**src/rtl/lock_pkg.sv**
```systemverilog
// lock_pkg: shared constants and types for the lock input datapath.
package lock_pkg;
  localparam int DIGIT_W = 4;
  localparam logic [DIGIT_W-1:0] BCD_MAX = 4'd9;
  localparam int NUM_DIGITS_DEF = 4;
  typedef enum logic {ENTRY, DONE} state_t;
endpackage

```
**src/rtl/digit_entry_encoder_edge_pulse.sv**
```systemverilog
// edge_pulse: one-bit rising-edge detector with synchronous reset.
module edge_pulse (
  input  logic clk,
  input  logic rst,
  input  logic d_i,
  output logic pulse_o
);
  logic prev_q;
  always_ff @(posedge clk) prev_q <= rst ? 1'b0 : d_i;
  assign pulse_o = d_i & ~prev_q;
endmodule

```
**src/rtl/digit_entry_encoder.sv**
```systemverilog
// digit_entry_encoder: turns button edges into BCD digits and assembles a multi-digit code.
module digit_entry_encoder
  import lock_pkg::*;
#(
  parameter int NUM_DIGITS = NUM_DIGITS_DEF
) (
  input  logic                      clk,
  input  logic                      rst,
  input  logic                      btn_inc,
  input  logic                      btn_dec,
  input  logic                      btn_enter,
  input  logic                      btn_clear,
  output logic [DIGIT_W-1:0]        cur_digit,
  output logic [2:0]                digit_idx,
  output logic [4*NUM_DIGITS-1:0]   code,
  output logic                      code_valid
);
  logic [3:0] ev;
  logic inc, dec, ent, clr;
  state_t state_q, state_d;
  logic [DIGIT_W-1:0] cur_q, cur_d;
  logic [2:0] idx_q, idx_d;
  logic [4*NUM_DIGITS-1:0] code_q, code_d;
  logic valid_q, valid_d;
  edge_pulse u_ep [3:0] (
    .clk     (clk),
    .rst     (rst),
    .d_i     ({btn_clear, btn_enter, btn_dec, btn_inc}),
    .pulse_o (ev)
  );
  assign {clr, ent, dec, inc} = ev;
  always_comb begin
    state_d = state_q;
    cur_d   = cur_q;
    idx_d   = idx_q;
    code_d  = code_q;
    valid_d = 1'b0;
    if (state_q == DONE) begin
      state_d = ENTRY;
    end else if (clr) begin
      cur_d  = '0;
      idx_d  = '0;
      code_d = '0;
    end else if (ent) begin
      // first-entered digit lands in the most significant nibble
      for (int i = 0; i < NUM_DIGITS; i++)
        if (idx_q == 3'(NUM_DIGITS - 1 - i)) code_d[i*4 +: 4] = cur_q;
      cur_d = '0;
      if (idx_q == 3'(NUM_DIGITS - 1)) begin
        idx_d   = '0;
        state_d = DONE;
        valid_d = 1'b1;
      end else begin
        idx_d = idx_q + 3'd1;
      end
    end else if (inc && !dec) begin
      cur_d = (cur_q == BCD_MAX) ? '0 : cur_q + 4'd1;
    end else if (dec && !inc) begin
      cur_d = (cur_q == '0) ? BCD_MAX : cur_q - 4'd1;
    end
  end
  always_ff @(posedge clk) begin
    if (rst) begin
      state_q <= ENTRY;
      cur_q   <= '0;
      idx_q   <= '0;
      code_q  <= '0;
      valid_q <= 1'b0;
    end else begin
      state_q <= state_d;
      cur_q   <= cur_d;
      idx_q   <= idx_d;
      code_q  <= code_d;
      valid_q <= valid_d;
    end
  end
  assign cur_digit  = cur_q;
  assign digit_idx  = idx_q;
  assign code       = code_q;
  assign code_valid = valid_q;
endmodule

```
**config.mk**
```make
export PLATFORM = asap7
export DESIGN_NAME = digit_entry_encoder
export DESIGN_NICKNAME = d
export VERILOG_FILES = /design/src/rtl/lock_pkg.sv /design/src/rtl/digit_entry_encoder_edge_pulse.sv /design/src/rtl/digit_entry_encoder.sv
export SDC_FILE = /design/constraint.sdc
export NUM_CORES = 1
export LEC_CHECK = 0
export BUFFER_PORTS_ARGS = -buffer_cell BUFx2_ASAP7_75t_R
export CAP_MARGIN = 20
export CELL_PAD_IN_SITES_DETAIL_PLACEMENT = 1
export CELL_PAD_IN_SITES_GLOBAL_PLACEMENT = 2
export CORE_MARGIN = 2.5
export CORE_UTILIZATION = 35
export CORNER = TC
export CTS_CLUSTER_SIZE = 24
export DETAILED_ROUTE_END_ITERATION = 12
export GPL_ROUTABILITY_DRIVEN = 1
export PLACE_DENSITY = 0.87
export SYNTH_ARGS = -nofsm -noshare
export SYNTH_HDL_FRONTEND = slang
export SYNTH_HIERARCHICAL = 1
export SYNTH_MINIMUM_KEEP_SIZE = 0
export SYNTH_SLANG_ARGS = --single-unit
```
**constraint.sdc**
```tcl
# times in ps, capacitances in fF
create_clock -name clk -period 300 [get_ports clk]
set_input_delay 30 -clock clk [delete_from_list [all_inputs] [get_ports clk]]
set_output_delay 30 -clock clk [all_outputs]
set_load 2 [all_outputs]
```
**asap7_excerpts/config.mk**
```make
# From asap7/config.mk (excerpt)
# A value set with ?= is a default, which the design's own settings replace.
export DONT_USE_CELLS          = *x1p*_ASAP7* *xp*_ASAP7*
export DONT_USE_CELLS          += SDF* ICG*
export MIN_ROUTING_LAYER       ?= M2
export MIN_CLK_ROUTING_LAYER   ?= M4
export MAX_ROUTING_LAYER       ?= M7
```
**asap7_excerpts/tech.lef**
```lef
# From asap7/lef/asap7_tech_1x_201209.lef (excerpt)
LAYER M1
  TYPE ROUTING ;
  DIRECTION VERTICAL ;
  PITCH 0.036 ;
  WIDTH 0.018 ;
END M1
LAYER M2
  TYPE ROUTING ;
  DIRECTION HORIZONTAL ;
  WIDTH 0.018 ;
  PITCH 0.045 0.036 ;
END M2
LAYER M3
  TYPE ROUTING ;
  DIRECTION VERTICAL ;
  PITCH 0.036 ;
  WIDTH 0.018 ;
END M3
LAYER M4
  TYPE ROUTING ;
  DIRECTION HORIZONTAL ;
  PITCH 0.048 ;
  WIDTH 0.024 ;
END M4
LAYER M5
  TYPE ROUTING ;
  DIRECTION VERTICAL ;
  PITCH 0.048 ;
  WIDTH 0.024 ;
END M5
LAYER M6
  TYPE ROUTING ;
  DIRECTION HORIZONTAL ;
  PITCH 0.064 ;
  WIDTH 0.032 ;
END M6
LAYER M7
  TYPE ROUTING ;
  DIRECTION VERTICAL ;
  PITCH 0.064 ;
  WIDTH 0.032 ;
  TYPE ROUTING ;
  DIRECTION VERTICAL ;
END M7
# From asap7/lef/asap7sc7p5t_28_R_1x_220121a.lef (excerpt)
SITE asap7sc7p5t
  CLASS CORE ;
  SIZE 0.054 BY 0.270 ;
END asap7sc7p5t
```
**asap7_excerpts/setRC.tcl**
```tcl
# From asap7/setRC.tcl (excerpt)
# Resistance in kohm and capacitance in fF, per um of wire. Final timing uses extracted values instead.
set_layer_rc -layer M2 -resistance 4.62311E-02 -capacitance 1.84542E-01
set_layer_rc -layer M3 -resistance 3.63251E-02 -capacitance 1.53955E-01
set_layer_rc -layer M4 -resistance 2.03083E-02 -capacitance 1.89434E-01
set_layer_rc -layer M5 -resistance 1.93005E-02 -capacitance 1.71593E-01
set_layer_rc -layer M6 -resistance 1.18619E-02 -capacitance 1.76146E-01
set_layer_rc -layer M7 -resistance 1.25311E-02 -capacitance 1.47030E-01
set_wire_rc -signal -resistance 3.23151E-02 -capacitance 1.73323E-01
set_wire_rc -clock -resistance 5.13971E-02 -capacitance 1.44549E-01
```
**asap7_excerpts/cells.lib**
```liberty
/* Excerpt of the cell library that the flow read, with its values unchanged. It holds, for a
   selection of cell families, the type with the most instances after synthesis of run 1. Some cells
   of the worst setup path after synthesis of run 1 are included. Some of that path's arcs have
   their delay table, in full. Where several tables fit an arc's edges, the slowest sets its delay;
   tables that set no delay on this path are left out. All files have the units and conditions of
   the first. Everything else is left out. */
/* asap7/lib/NLDM/asap7sc7p5t_AO_RVT_TT_nldm_211120.lib.gz */
library (asap7sc7p5t_AO_RVT_TT_nldm_211120) {
  delay_model : table_lookup;
  capacitive_load_unit (1,ff);
  leakage_power_unit : "1pW";
  time_unit : "1ps";
  voltage_unit : "1V";
  nom_temperature : 25;
  nom_voltage : 0.7;
  operating_conditions (PVT_0P7V_25C) {
    process : 1;
    temperature : 25;
    voltage : 0.7;
  }
  lu_table_template (delay_template_7x7_x1) {
    variable_1 : input_net_transition;
    variable_2 : total_output_net_capacitance;
  }
  cell (AO21x1_ASAP7_75t_R) {
    area : 0.08748;
    leakage_power () {
      value : 121.333;
    }
    pin (Y) {
      direction : output;
      function : "(A1 * A2) + (B)";
      max_capacitance : 46.08;
    }
    pin (A1) {
      direction : input;
      capacitance : 0.556025;
    }
    pin (A2) {
      direction : input;
      capacitance : 0.57002;
    }
    pin (B) {
      direction : input;
      capacitance : 0.570737;
    }
  }
  cell (AOI211x1_ASAP7_75t_R) {
    area : 0.17496;
    pin (Y) {
      direction : output;
      function : "(!A1 * !B * !C) + (!A2 * !B * !C)";
      max_capacitance : 46.08;
      timing () {
        related_pin : "B";
        timing_sense : negative_unate;
        timing_type : combinational;
        when : "(!A1 * A2 * !C)";
        cell_rise (delay_template_7x7_x1) {
          index_1 ("5, 10, 20, 40, 80, 160, 320");
          index_2 ("0.72, 1.44, 2.88, 5.76, 11.52, 23.04, 46.08");
          values ( \
            "12.9564, 17.1978, 25.5818, 42.2558, 75.5367, 142.042, 275.055", \
            "14.2052, 18.4741, 26.8964, 43.6016, 76.8859, 143.404, 276.43", \
            "16.6929, 21.0094, 29.4314, 46.1178, 79.5266, 145.912, 278.906", \
            "20.1938, 25.3675, 34.4912, 51.2719, 84.687, 151.073, 284.113", \
            "25.2156, 31.6487, 42.6199, 61.351, 94.9702, 160.942, 294.46", \
            "31.5902, 40.0494, 54.1154, 77.2343, 114.653, 182.498, 314.935", \
            "39.9903, 51.1003, 69.4549, 99.2544, 145.014, 222.371, 355.777" \
          );
        }
      }
    }
    pin (A1) {
      direction : input;
      capacitance : 0.821352;
    }
    pin (A2) {
      direction : input;
      capacitance : 0.905058;
    }
    pin (B) {
      direction : input;
      capacitance : 0.880672;
    }
    pin (C) {
      direction : input;
      capacitance : 0.96419;
    }
  }
}
/* asap7/lib/NLDM/asap7sc7p5t_INVBUF_RVT_TT_nldm_220122.lib.gz */
library (asap7sc7p5t_INVBUF_RVT_TT_nldm_211120) {
  cell (INVx1_ASAP7_75t_R) {
    area : 0.04374;
    leakage_power () {
      value : 51.1588;
    }
    pin (Y) {
      direction : output;
      function : "!A";
      max_capacitance : 46.08;
    }
    pin (A) {
      direction : input;
      capacitance : 0.619928;
    }
  }
}
/* asap7/lib/NLDM/asap7sc7p5t_OA_RVT_TT_nldm_211120.lib.gz */
library (asap7sc7p5t_OA_RVT_TT_nldm_211120) {
  lu_table_template (delay_template_7x7_x1) {
    variable_1 : input_net_transition;
    variable_2 : total_output_net_capacitance;
  }
  cell (OA211x2_ASAP7_75t_R) {
    area : 0.11664;
    leakage_power () {
      value : 158.446;
    }
    pin (Y) {
      direction : output;
      function : "(A1 * B * C) + (A2 * B * C)";
      max_capacitance : 92.16;
      timing () {
        related_pin : "A1";
        timing_sense : positive_unate;
        timing_type : combinational;
        cell_fall (delay_template_7x7_x1) {
          index_1 ("5, 10, 20, 40, 80, 160, 320");
          index_2 ("1.44, 2.88, 5.76, 11.52, 23.04, 46.08, 92.16");
          values ( \
            "31.6938, 35.6554, 42.0302, 52.7124, 72.2372, 110.007, 185.073", \
            "32.9037, 36.8356, 43.1907, 53.9317, 73.4667, 111.25, 186.32", \
            "35.2463, 39.199, 45.577, 56.3209, 75.8527, 113.639, 188.727", \
            "40.2139, 44.1153, 50.442, 61.1515, 80.6132, 118.37, 193.433", \
            "48.3965, 52.5205, 59.0482, 69.9597, 89.5937, 127.371, 202.461", \
            "60.8467, 65.2466, 72.212, 83.4145, 103.251, 141.152, 216.111", \
            "79.1542, 84.0003, 91.4312, 103.116, 123.28, 161.336, 236.476" \
          );
        }
      }
    }
    pin (A1) {
      direction : input;
      capacitance : 0.488092;
    }
    pin (A2) {
      direction : input;
      capacitance : 0.516908;
    }
    pin (B) {
      direction : input;
      capacitance : 0.393812;
    }
    pin (C) {
      direction : input;
      capacitance : 0.404454;
    }
  }
}
/* asap7/lib/NLDM/asap7sc7p5t_SEQ_RVT_TT_nldm_220123.lib */
library (asap7sc7p5t_SEQ_RVT_TT_nldm_220123) {
  cell (DFFHQNx1_ASAP7_75t_R) {
    area : 0.2916;
    leakage_power () {
      value : 229.737;
    }
    pin (QN) {
      direction : output;
      function : "IQN";
      max_capacitance : 46.08;
    }
    pin (CLK) {
      direction : input;
      capacitance : 0.474736;
    }
    pin (D) {
      direction : input;
      capacitance : 0.558822;
    }
    ff (IQN,IQNN) {
      clocked_on : "CLK";
      next_state : "!D";
    }
  }
}
```
### The excerpt's cells in the synthesized netlist of run 1

Instances and area:

| library cell | count | area of all instances (um^2) |
|---|---|---|
| DFFHQNx1 | 28 | 8.165 |
| INVx1 | 24 | 1.050 |
| OA211x2 | 20 | 2.333 |
| AO21x1 | 20 | 1.750 |
| AOI211x1 | 1 | 0.175 |
| types not in the excerpt (22) | 73 | 7.509 |
| total | 166 | 20.981 |

### Slew, load and delay along the worst setup path after synthesis of run 1

Ideal clock, no wire load.

| start of the path | value |
|---|---|
| path type | register to register |
| clock arrival at the launching flip-flop | 0.0 ps |

Arcs:

| library cell | arc | transitions | slew at the input (ps) | output load (fF) | cell delay (ps) |
|---|---|---|---|---|---|
| DFFHQNx1 | CLK -> QN | rise -> rise | 0.0 | 4.93 | 67.4 |
| INVx3 | A -> Y | rise -> fall | 53.9 | 6.26 | 23.1 |
| OR4x1 | B -> Y | fall -> fall | 26.2 | 0.39 | 37.1 |
| OA211x2 | B -> Y | fall -> fall | 11.9 | 0.49 | 34.8 |
| OA211x2 | A1 -> Y | fall -> fall | 12.3 | 0.88 | 31.9 |
| AOI211x1 | B -> Y | fall -> rise | 13.7 | 0.56 | 14.2 |

| end of the path | value |
|---|---|
| data arrival time | 208.5 ps |
| required time | 278.9 ps |
| path slack | 70.4 ps |

==> flow_summary_export.csv, run 1 <==
group,metric,value,unit
yosys,yosysMostFrequentCell,"DFFHQNx1",
power,p_leak,21.0,nW
sta,tightest_slew,129,ps
setup_path,slowest_delay,115,ps
detailed_routing,wl_per_cell,1.81,um
detailed_routing,ant_nets,0,
final_layout,multi_input_area,10.4,um2
sta,holdWs,6.41,ps
yosys,synthFlopType,"DFFHQNx1",
sta,fin_worst_skew,5.40,ps
setup_path,rr_worst_depth,5,
grt,grt_pass1_vias,1453,
yosys,synth-seq-cells,28,
final_layout,ff_latch_area,8.16,um2
yosys,ys_async_sr_fraction,0,
setup_path,cp_max_fo,15,
die,die_h,12.7,um
detailed_routing,drt_wl_total,450,um
grt,grt_pass1_wl,716,um
setup_path,critical_path.top_delay_family,"flip-flops",
sta,setup_viol,0,
yosys,synthTopCellsByCount,"DFFHQNx1, INVx1, AO21x1, OA211x2, OA21x2",
cts,postCtsSetupBuffers,0,
sta,hold_viol,0,
final_layout,fin_cells,249,
detailed_routing,m2_length,173,um
placed_design,dp_hpwl,358,um
cts,clock-sinks,28,
setup_path,crit_chain,"INVx1, BUFx2",
cts,clockBufferDepth,2,
cts,h-tree-depth,1,
detailed_routing,drcViolationCount,0,
placed_design,dp_cells,240,
cts,numCtsBuffers,3,
detailed_routing,num_vias,1480,
grt,grt_max_degree,23,
worst_hold_path,holdPathStages,3,
die,dieArea,162,um2
cts,clockRootBuffer,"BUFx2",
die,fp.dieW,12.7,um
final_layout,layout-drive-gt1-share,0.467,
sta,timing.final.crit_share,0.880,
placed_design,place.gp.congestion,0.542,
detailed_routing,wl_m4,44,um
setup_path,end_kind,"output pin",
setup_path,crit_arrival,234,ps
final_layout,nets,202,
setup_path,crit_cells,2,
cts,clk_pin_slew,48,ps
final_layout,antennaDiodeCount,0,
sta,slew_headroom,0.598,
placed_design,placed_area,23.8,um2
sta,setup_tns,0,ps
setup_path,worstSetupStartpointType,"flip-flop",
final_layout,post-route-cell-area,24.5,um2
final_layout,syn_to_final_growth,16.9,%
yosys,yosysTopAreaCell,"DFFHQNx1",
yosys,yosys_warnings,36,
yosys,synth_top_area_frac,0.389,
detailed_routing,drt_iter0_markers,67,
detailed_routing,m3_length,219,um
setup_path,cp_slowest_cell,"DFFHQNx1",
setup_path,worst-setup-path-type,"reg2out",
yosys,syn_area_per_cell,0.126,um2
yosys,synth-seq-area-share,0.389,
final_layout,fill_cells,379,
yosys,yosys.area_share.adder,0,
cts,clk_latency,52,ps
placed_design,numPortBuffers,29,
sta,max_freq,3.79,GHz
power,irDropWorstVdd,0.00182,V
cts,cts_tree,"done",
sta,maxSlewViolCount,0,
yosys,synth_area_leaders,"DFFHQNx1, OA211x2, AO21x1, AND2x4, INVx1",
detailed_routing,first_pass_iters,2,
cts,post_cts_resized,0,
yosys,synth_xor_area_frac,0.0313,
setup_path,crit_buf_inv,2,
run,drv_cap,0,
sta,layout_min_cycle_time,264,ps
worst_hold_path,min_path_type,"in2reg",
yosys,synthSimpleGateAreaFrac,0.165,
yosys,synthDistinctLibCells,27,
die,core-area,55.9,um2
yosys,synth_area,21.0,um2
detailed_routing,viasPerCell,5.94,
outcome,outcome,"completed",
yosys,synthCells,166,
sta,rsz0062_at_grt,"false",
die,io_pins,30,
die,rows,27,
grt,grtUsageTotal,0.0332,
yosys,synth_nets,172,
yosys,synth_compound_area_frac,0.297,
setup_path,cp.required,270,ps
power,powerDensity,9530,nW/um2
die,initial_core_util,0.375,
yosys,synth_comb_area_leader,"compound AO/OA/AOI/OAI gates",
grt,grt_overflow,0,
-- worst paths after layout --
kind | start | endpoint | slack (ps)
max reg2reg | cur_digit[3] | cur_digit[3] | 60
min | btn_dec | u_ep[1]/prev_q | 6
min reg2reg | digit_idx[1] | digit_idx[1] | 65
max | code_valid | code_valid | 36
-- cells in the final DEF (no fill, tap or decap) --
cell	n
OR3x1	5
XOR2x2	2
BUFx2	37
AND4x1	6
NOR2x1	5
AO21x1	20
INVx1	24
AOI211x1	1
XNOR2x2	1
OR2x2	1
AND3x1	4
OA22x2	1
OA21x2	10
NAND2x1	1
AO32x1	1
INVx3	2
OA211x2	20
XNOR2x1	1
AND2x2	1
DFFHQNx1	28
BUFx4f	1
AND2x4	8
AOI21x1	1
INVx2	7
OAI21x1	5
OR4x1	2
-- area by class of cell --
cell class	count	area share
tap	54	0.0642
multi-input combinational	96	0.423
clock buffer	4	0.0137
timing repair buffer	34	0.101
inverter	33	0.0654
sequential	28	0.333
-- state kept, by name, indices dropped and copies added (netlist names) --
register / count
code_valid: 1
digit_idx: 3
code: 16
cur_digit: 4
u_ep/prev_q: 4
-- timing repair --
action / CTS / global route
endpoints found under the hold margin: 5 / 0
endpoints found under the setup margin: 0 / 0
hold buffers: 5 / 0
-- through the flow --
| step | worst slack, ps | power, mW | utilization |
|---|---|---|---|
| finish | 35.9 | 0.234 | 0.439 |
| CTS | 34.0 | 0.236 | 0.439 |
| global route | 22.7 | 0.242 | 0.439 |
| global placement | 68.9 | 0.188 | 0.426 |
| floorplan | 70.4 | 0.177 | - |
| detailed placement | 63.7 | 0.189 | 0.426 |
-- power by group --
part	switching (mW)	internal, mW
sequential	0.00495	0.118
clock	0.0331	0.0165
combinational	0.0295	0.0314
total	0.0676	0.166
-- cells by family (layout without fill, tap and decap cells) --
kind of cell | Yosys count | count (layout)
compound gates | 59 | 59
xor+xnor | 4 | 4
buf+inv | 42 | 71
flops | 28 | 28
simple gates | 33 | 33
-- worst reg2reg max path: cells and delay by family, from the launching register on --
family / cells / stage delay [ps]
compound gates: 3 / 84
buf+inv: 1 / 23
simple gates: 1 / 38
flops: 1 / 84
-- metal layers --
metal | vias up | global-route usage | part of all wire
M1 | 619 | - | -
M2 | 797 | 0.0634 | 0.38
M3 | 47 | 0.0705 | 0.49
M4 | 17 | 0.0197 | 0.098
M5 | 0 | 0.00669 | 0.027
M6 | 0 | 0 | 0
M7 | - | 0 | 0
(Power assumes the default switching activity.)
==> inputs of run 2 (changes only) <==
Settings changed: ABC_AREA set to 1, CORE_UTILIZATION 35 to 37, PLACE_DENSITY 0.87 to 0.89.
==> run 2 against run 1 <==
Via count increased by 3.3%. Final cell count grew 15%. Clock-buffer cell count decreased by 1. Largest power group unchanged. Highest routed layer unchanged. Sequential power barely moved. Final area is 17% higher. Clock power decreased by 5.0%. First-iteration DRC count decreased by 49%. Largest cell class unchanged. Total power rose by 1.4%. Non-clock buffer count stayed put.
==> flow_summary_export.csv, run 2 <==
group,metric,value,unit
final_layout,antennaDiodeCount,0,
setup_path,cp_max_fo,9,
setup_path,cp.required,341,ps
worst_hold_path,hold_end,"u_ep[0]/prev_q",
cts,post_cts_resized,0,
yosys,yosysMostFrequentCell,"INVx1",
sta,setup_ws,53.0,ps
worst_hold_path,holdCritStartpoint,"btn_inc",
sta,tightest_slew,123,ps
grt,grt_pass1_wl,759,um
grt,busiest_layer,"M2",
die,die_h,13.2,um
cts,clock-sinks,28,
cts,clk_latency,53,ps
final_layout,nets,236,
sta,maxSlewViolCount,0,
yosys,synthTopCellsByCount,"INVx1, NAND2x1, DFFHQNx1, AOI21x1, OAI21x1",
cts,h-tree-depth,1,
detailed_routing,drt_iter0_markers,34,
yosys,synthFlopType,"DFFHQNx1",
setup_path,timing.rr.start,"u_ep[3]/prev_q",
final_layout,layout-drive-gt1-share,0.362,
power,irDropWorstVdd,0.00196,V
yosys,synth_top_area_frac,0.326,
run,drv_cap,0,
grt,grt_overflow,0,
sta,max_freq,4.05,GHz
setup_path,worstSetupStartpointType,"flip-flop",
yosys,synth_nets,205,
detailed_routing,drcViolationCount,0,
placed_design,place.gp.congestion,0.513,
yosys,yosys_warnings,36,
grt,grt_max_degree,18,
die,initial_core_util,0.392,
cts,numCtsBuffers,3,
grt,grt_pass1_vias,1546,
grt,grtUsagem2,0.0751,
setup_path,reg2reg_to,"code[10]",
worst_hold_path,min_path_type,"in2reg",
final_layout,multi_input_area,14.1,um2
yosys,syn_area_per_cell,0.126,um2
detailed_routing,wl_per_cell,1.55,um
final_layout,fin_cells,287,
grt,use_m4,0.0134,
sta,slew_headroom,0.614,
yosys,synthDistinctLibCells,25,
placed_design,dp_slack,58.0,ps
yosys,yosysTopAreaCell,"DFFHQNx1",
yosys,synth_area_leaders,"DFFHQNx1, NAND2x1, AOI21x1, NOR2x2, OAI21x1",
yosys,synthCells,199,
sta,timing.final.crit_share,0.823,
detailed_routing,ant_nets,0,
cts,clockBufferDepth,2,
sta,setup_tns,0,ps
cts,cts_tree,"done",
sta,holdWs,1.69,ps
yosys,ys_async_sr_fraction,0,
placed_design,numPortBuffers,29,
sta,fin_worst_skew,4.81,ps
setup_path,worst-setup-path-type,"reg2reg",
die,rows,29,
placed_design,dp_hpwl,373,um
detailed_routing,first_pass_iters,2,
power,p_leak,24.0,nW
placed_design,dp_cells,279,
detailed_routing,num_vias,1529,
die,core-area,63.8,um2
power,powerDensity,8260,nW/um2
outcome,outcome,"completed",
final_layout,layout_common_cells,"BUFx2, INVx1, NAND2x1",
detailed_routing,drt_wl_total,444,um
final_layout,syn_to_final_growth,14.6,%
setup_path,reg2reg_setup_slack,53,ps
sta,setup_viol,0,
die,io_pins,30,
detailed_routing,viasPerCell,5.33,
cts,clockRootBuffer,"BUFx2",
grt,grtUsageTotal,0.0324,
yosys,synth-seq-area-share,0.326,
setup_path,rr_worst_depth,8,
grt,grt.m3_usage,0.0614,
final_layout,ff_latch_area,8.16,um2
cts,postCtsSetupBuffers,0,
yosys,synth-seq-cells,28,
yosys,synth_area,25.0,um2
setup_path,crit_arrival,288,ps
final_layout,largest_reg_flops,16,
worst_hold_path,holdPathStages,4,
final_layout,final_core_util,0.449,
sta,layout_min_cycle_time,247,ps
die,dieArea,175,um2
setup_path,end_kind,"flip-flop",
cts,clk_pin_slew,50,ps
final_layout,fill_cells,447,
final_layout,final_common_cell,"BUFx2",
die,fp.dieW,13.2,um
sta,hold_viol,0,
sta,rsz0062_at_grt,"false",
[run 2: cell types whose count changed after synthesis, sizes merged, moves of 5 or more]
| cell | delta |
|---|---|
| AND4 | -6 |
| AO21 | -16 |
| AOI21 | +17 |
| INV | +6 |
| NAND2 | +32 |
| NOR2 | +21 |
| OA21 | -8 |
| OA211 | -19 |
| OAI21 | +9 |
| OR3 | -5 |
[run 2: logic make-up after synthesis]
kind of cell	count (synthesis)	share of synthesized area
XOR/XNOR	4	0.0256
AO/OA/AOI/OAI	41	0.190
AND/OR/NAND/NOR	79	0.349
buffers and inverters	47	0.109
flip-flops	28	0.326
[run 2: repair_timing]
action / CTS / global route
endpoints found under the setup margin: 0 / 0
hold buffers: 4 / 0
hold endpoints to repair: 4 / 0
[run 2: layer usage]
layer,vias up,part of all wire,routed length [um]
M1,663,-,-
M2,802,0.44,194
M3,46,0.46,206
M4,18,0.065,29
M5,0,0.029,13
M6,0,0,0
M7,-,0,0
[run 2: metrics by stage]
stage               power [mW]  area [um2]
CTS                      0.240        28.7
detailed placement       0.195        28.1
global route             0.246        28.7
finish                   0.237        28.7
global placement         0.195        28.1
floorplan                0.186        25.0
[run 2: final cells by class]
class / count / area share
sequential: 28 / 0.285
multi-input combinational: 124 / 0.493
inverter: 39 / 0.0666
tap: 58 / 0.0590
clock buffer: 3 / 0.00763
clock inverter: 1 / 0.00254
timing repair buffer: 34 / 0.0869
[run 2: worst max-delay path: stages, from the launching register on]
cell and delay, ps:
DFFHQNx1 60, AND2x4 31, INVx1 27, NAND2x2 16, NAND2x2 23, INVx5 15
NAND2x2 27, OAI21x1 20, NOR2x2 13
[run 2: worst max-delay path by stage]
stage | slack (ps) | end | cells past startpoint | from
2_1_floorplan | 63 | code[10] | 9 | u_ep[3]/prev_q
3_3_place_gp | 62 | code[10] | 8 | u_ep[3]/prev_q
3_5_place_dp | 58 | code[10] | 8 | u_ep[3]/prev_q
4_1_cts | 51 | code[10] | 8 | u_ep[3]/prev_q
5_1_grt | 38 | code[10] | 8 | u_ep[3]/prev_q
6_report | 53 | code[10] | 8 | u_ep[3]/prev_q
[run 2: power by group]
group	switching (mW)	total (mW)	internal [mW]
clock	0.0351	0.0471	0.0120
combinational	0.0403	0.0685	0.0282
sequential	0.00508	0.121	0.116
==> inputs of run 3 (changes only) <==
Clock period 300 ps to 250 ps, I/O delays scaled along.
==> run 3 against run 2 <==
Worst setup slack got worse by 41 ps. Critical path type unchanged. Die area unchanged. Register-to-register slack got worse by 41 ps. First-iteration DRC count decreased by 32%. Largest power group unchanged. Clock power increased by 20%.
==> flow_summary_export.csv, run 3 (synthesis gave the netlist of run 2 again) <==
group,metric,value,unit
sta,fin_worst_skew,5.32,ps
setup_path,cpMostUsedCell,"NAND2x2",
final_layout,layout_common_cells,"BUFx2, INVx1, NAND2x1",
grt,grtUsageTotal,0.0323,
setup_path,critical_path.top_delay_family,"simple AND/OR/NAND/NOR gates",
die,core-area,63.8,um2
final_layout,ff_latch_area,8.16,um2
worst_hold_path,holdCritStartpoint,"btn_inc",
power,clkPwrFrac,0.198,
placed_design,place.gp.congestion,0.511,
detailed_routing,top_layer_used,"M5",
cts,post_cts_resized,0,
grt,grt_max_degree,18,
setup_path,worst-setup-path-type,"reg2reg",
power,p_leak,24.9,nW
setup_path,timing.rr.start,"u_ep[3]/prev_q",
placed_design,dp_slack,16.0,ps
sta,setup_tns,0,ps
setup_path,crit_chain,"AND2x4, INVx1, NAND2x2, NAND2x2, INVx5, NAND2x2, OAI21x1, NOR2x2",
power,irDropWorstVdd,0.00223,V
power,comb_power_share,0.299,
final_layout,multi_input_area,14.1,um2
sta,maxSlewViolCount,0,
die,rows,29,
cts,clockRootBuffer,"BUFx2",
detailed_routing,first_pass_iters,2,
setup_path,worstSetupStartpointType,"flip-flop",
die,fp.dieW,13.2,um
placed_design,dp_hpwl,379,um
detailed_routing,drt_iter0_markers,23,
sta,slew_headroom,0.609,
setup_path,crit_buf_inv,2,
final_layout,fill_cells,462,
worst_hold_path,min_path_type,"in2reg",
detailed_routing,num_vias,1574,
detailed_routing,m3_length,223,um
final_layout,nets,244,
cts,clock-sinks,28,
final_layout,layout-drive-gt1-share,0.384,
cts,numCtsBuffers,3,
setup_path,cp_max_fo,8,
sta,layout_min_cycle_time,238,ps
detailed_routing,wl_per_cell,1.54,um
final_layout,final_common_cell,"BUFx2",
detailed_routing,m2_length,192,um
sta,max_freq,4.20,GHz
detailed_routing,drcViolationCount,0,
grt,grt_pass1_vias,1569,
sta,hold_viol,0,
cts,cts_tree,"done",
final_layout,syn_to_final_growth,17.2,%
placed_design,numPortBuffers,29,
detailed_routing,viasPerCell,5.34,
power,powerDensity,9780,nW/um2
power,p_seq_frac,0.503,
sta,timing.final.crit_share,0.953,
final_layout,antennaDiodeCount,0,
final_layout,largest_reg_flops,16,
outcome,outcome,"completed",
cts,clk_pin_slew,50,ps
setup_path,cp.required,292,ps
sta,setup_ws,11.7,ps
grt,grt_overflow,0,
sta,rsz0062_at_grt,"false",
setup_path,cp_slowest_cell,"DFFHQNx1",
die,initial_core_util,0.392,
power,sw_frac_of_total,0.339,
run,drv_cap,0,
power,p_sw,97.2,uW
setup_path,crit_arrival,280,ps
grt,grt_pass1_wl,742,um
setup_path,end_kind,"flip-flop",
die,die_h,13.2,um
sta,tightest_slew,125,ps
power,internal_power,190,uW
detailed_routing,wl_m4,26,um
sta,setup_viol,0,
detailed_routing,drt_wl_total,453,um
setup_path,startpoint,"u_ep[3]/prev_q",
cts,clockBufferDepth,2,
detailed_routing,ant_nets,0,
setup_path,slowest_delay,61,ps
cts,clk_latency,54,ps
die,io_pins,30,
cts,h-tree-depth,1,
die,dieArea,175,um2
-- run 3: final cells by class --
cell class	instances	area share
Clock buffer	3	0.00746
Clock inverter	1	0.00249
Timing Repair Buffer	42	0.107
Multi-Input combinational cell	124	0.482
Inverter	39	0.0651
Tap cell	58	0.0577
Sequential cell	28	0.278
-- run 3: through the flow --
| step | power [mW] | utilization | area (um2) | instances | hold slack (ps) |
|---|---|---|---|---|---|
| floorplan | 0.223 | - | 25.0 | 199 | 20.8 |
| global placement | 0.235 | 0.446 | 28.4 | 283 | 47.0 |
| detailed placement | 0.235 | 0.446 | 28.4 | 283 | 47.4 |
| CTS | 0.289 | 0.459 | 29.3 | 295 | 12.2 |
| global route | 0.297 | 0.459 | 29.3 | 295 | 12.0 |
| finish | 0.287 | 0.459 | 29.3 | 295 | 12.5 |
-- run 3: worst paths after layout --
path | endpoint | slack [ps] | cells past startpoint
worst max register to register | code[8] | 12 | 8
worst min register to register | code_valid | 62 | 1
worst max-delay path | code[8] | 12 | 8
worst min-delay path | u_ep[0]/prev_q | 13 | 5
-- run 3: repair_timing --
| action | in CTS | in global routing |
|---|---|---|
| setup buffers | 0 | 0 |
| hold buffers | 8 | 0 |
| hold endpoints to repair | 4 | 0 |
-- run 3: worst min-delay path: stages --
cell	delay (ps)
BUFx2	15
BUFx2	18
BUFx2	18
INVx2	7
NOR2x2	7
-- run 3: power by group through the flow --
stage | sequential (mW) | clock [mW] | combinational [mW]
global placement | 0.151 | 0 | 0.0843
CTS | 0.144 | 0.0578 | 0.0871
finish | 0.144 | 0.0567 | 0.0858
detailed placement | 0.151 | 0 | 0.0849
global route | 0.145 | 0.0612 | 0.0906
floorplan | 0.149 | 0 | 0.0742
-- run 3: layer usage --
layer  GRT usage  up-vias
M1             -      679
M2        0.0664      833
M3        0.0675       40
M4        0.0148       22
M5       0.00685        0
M6             0        0
M7             0        -
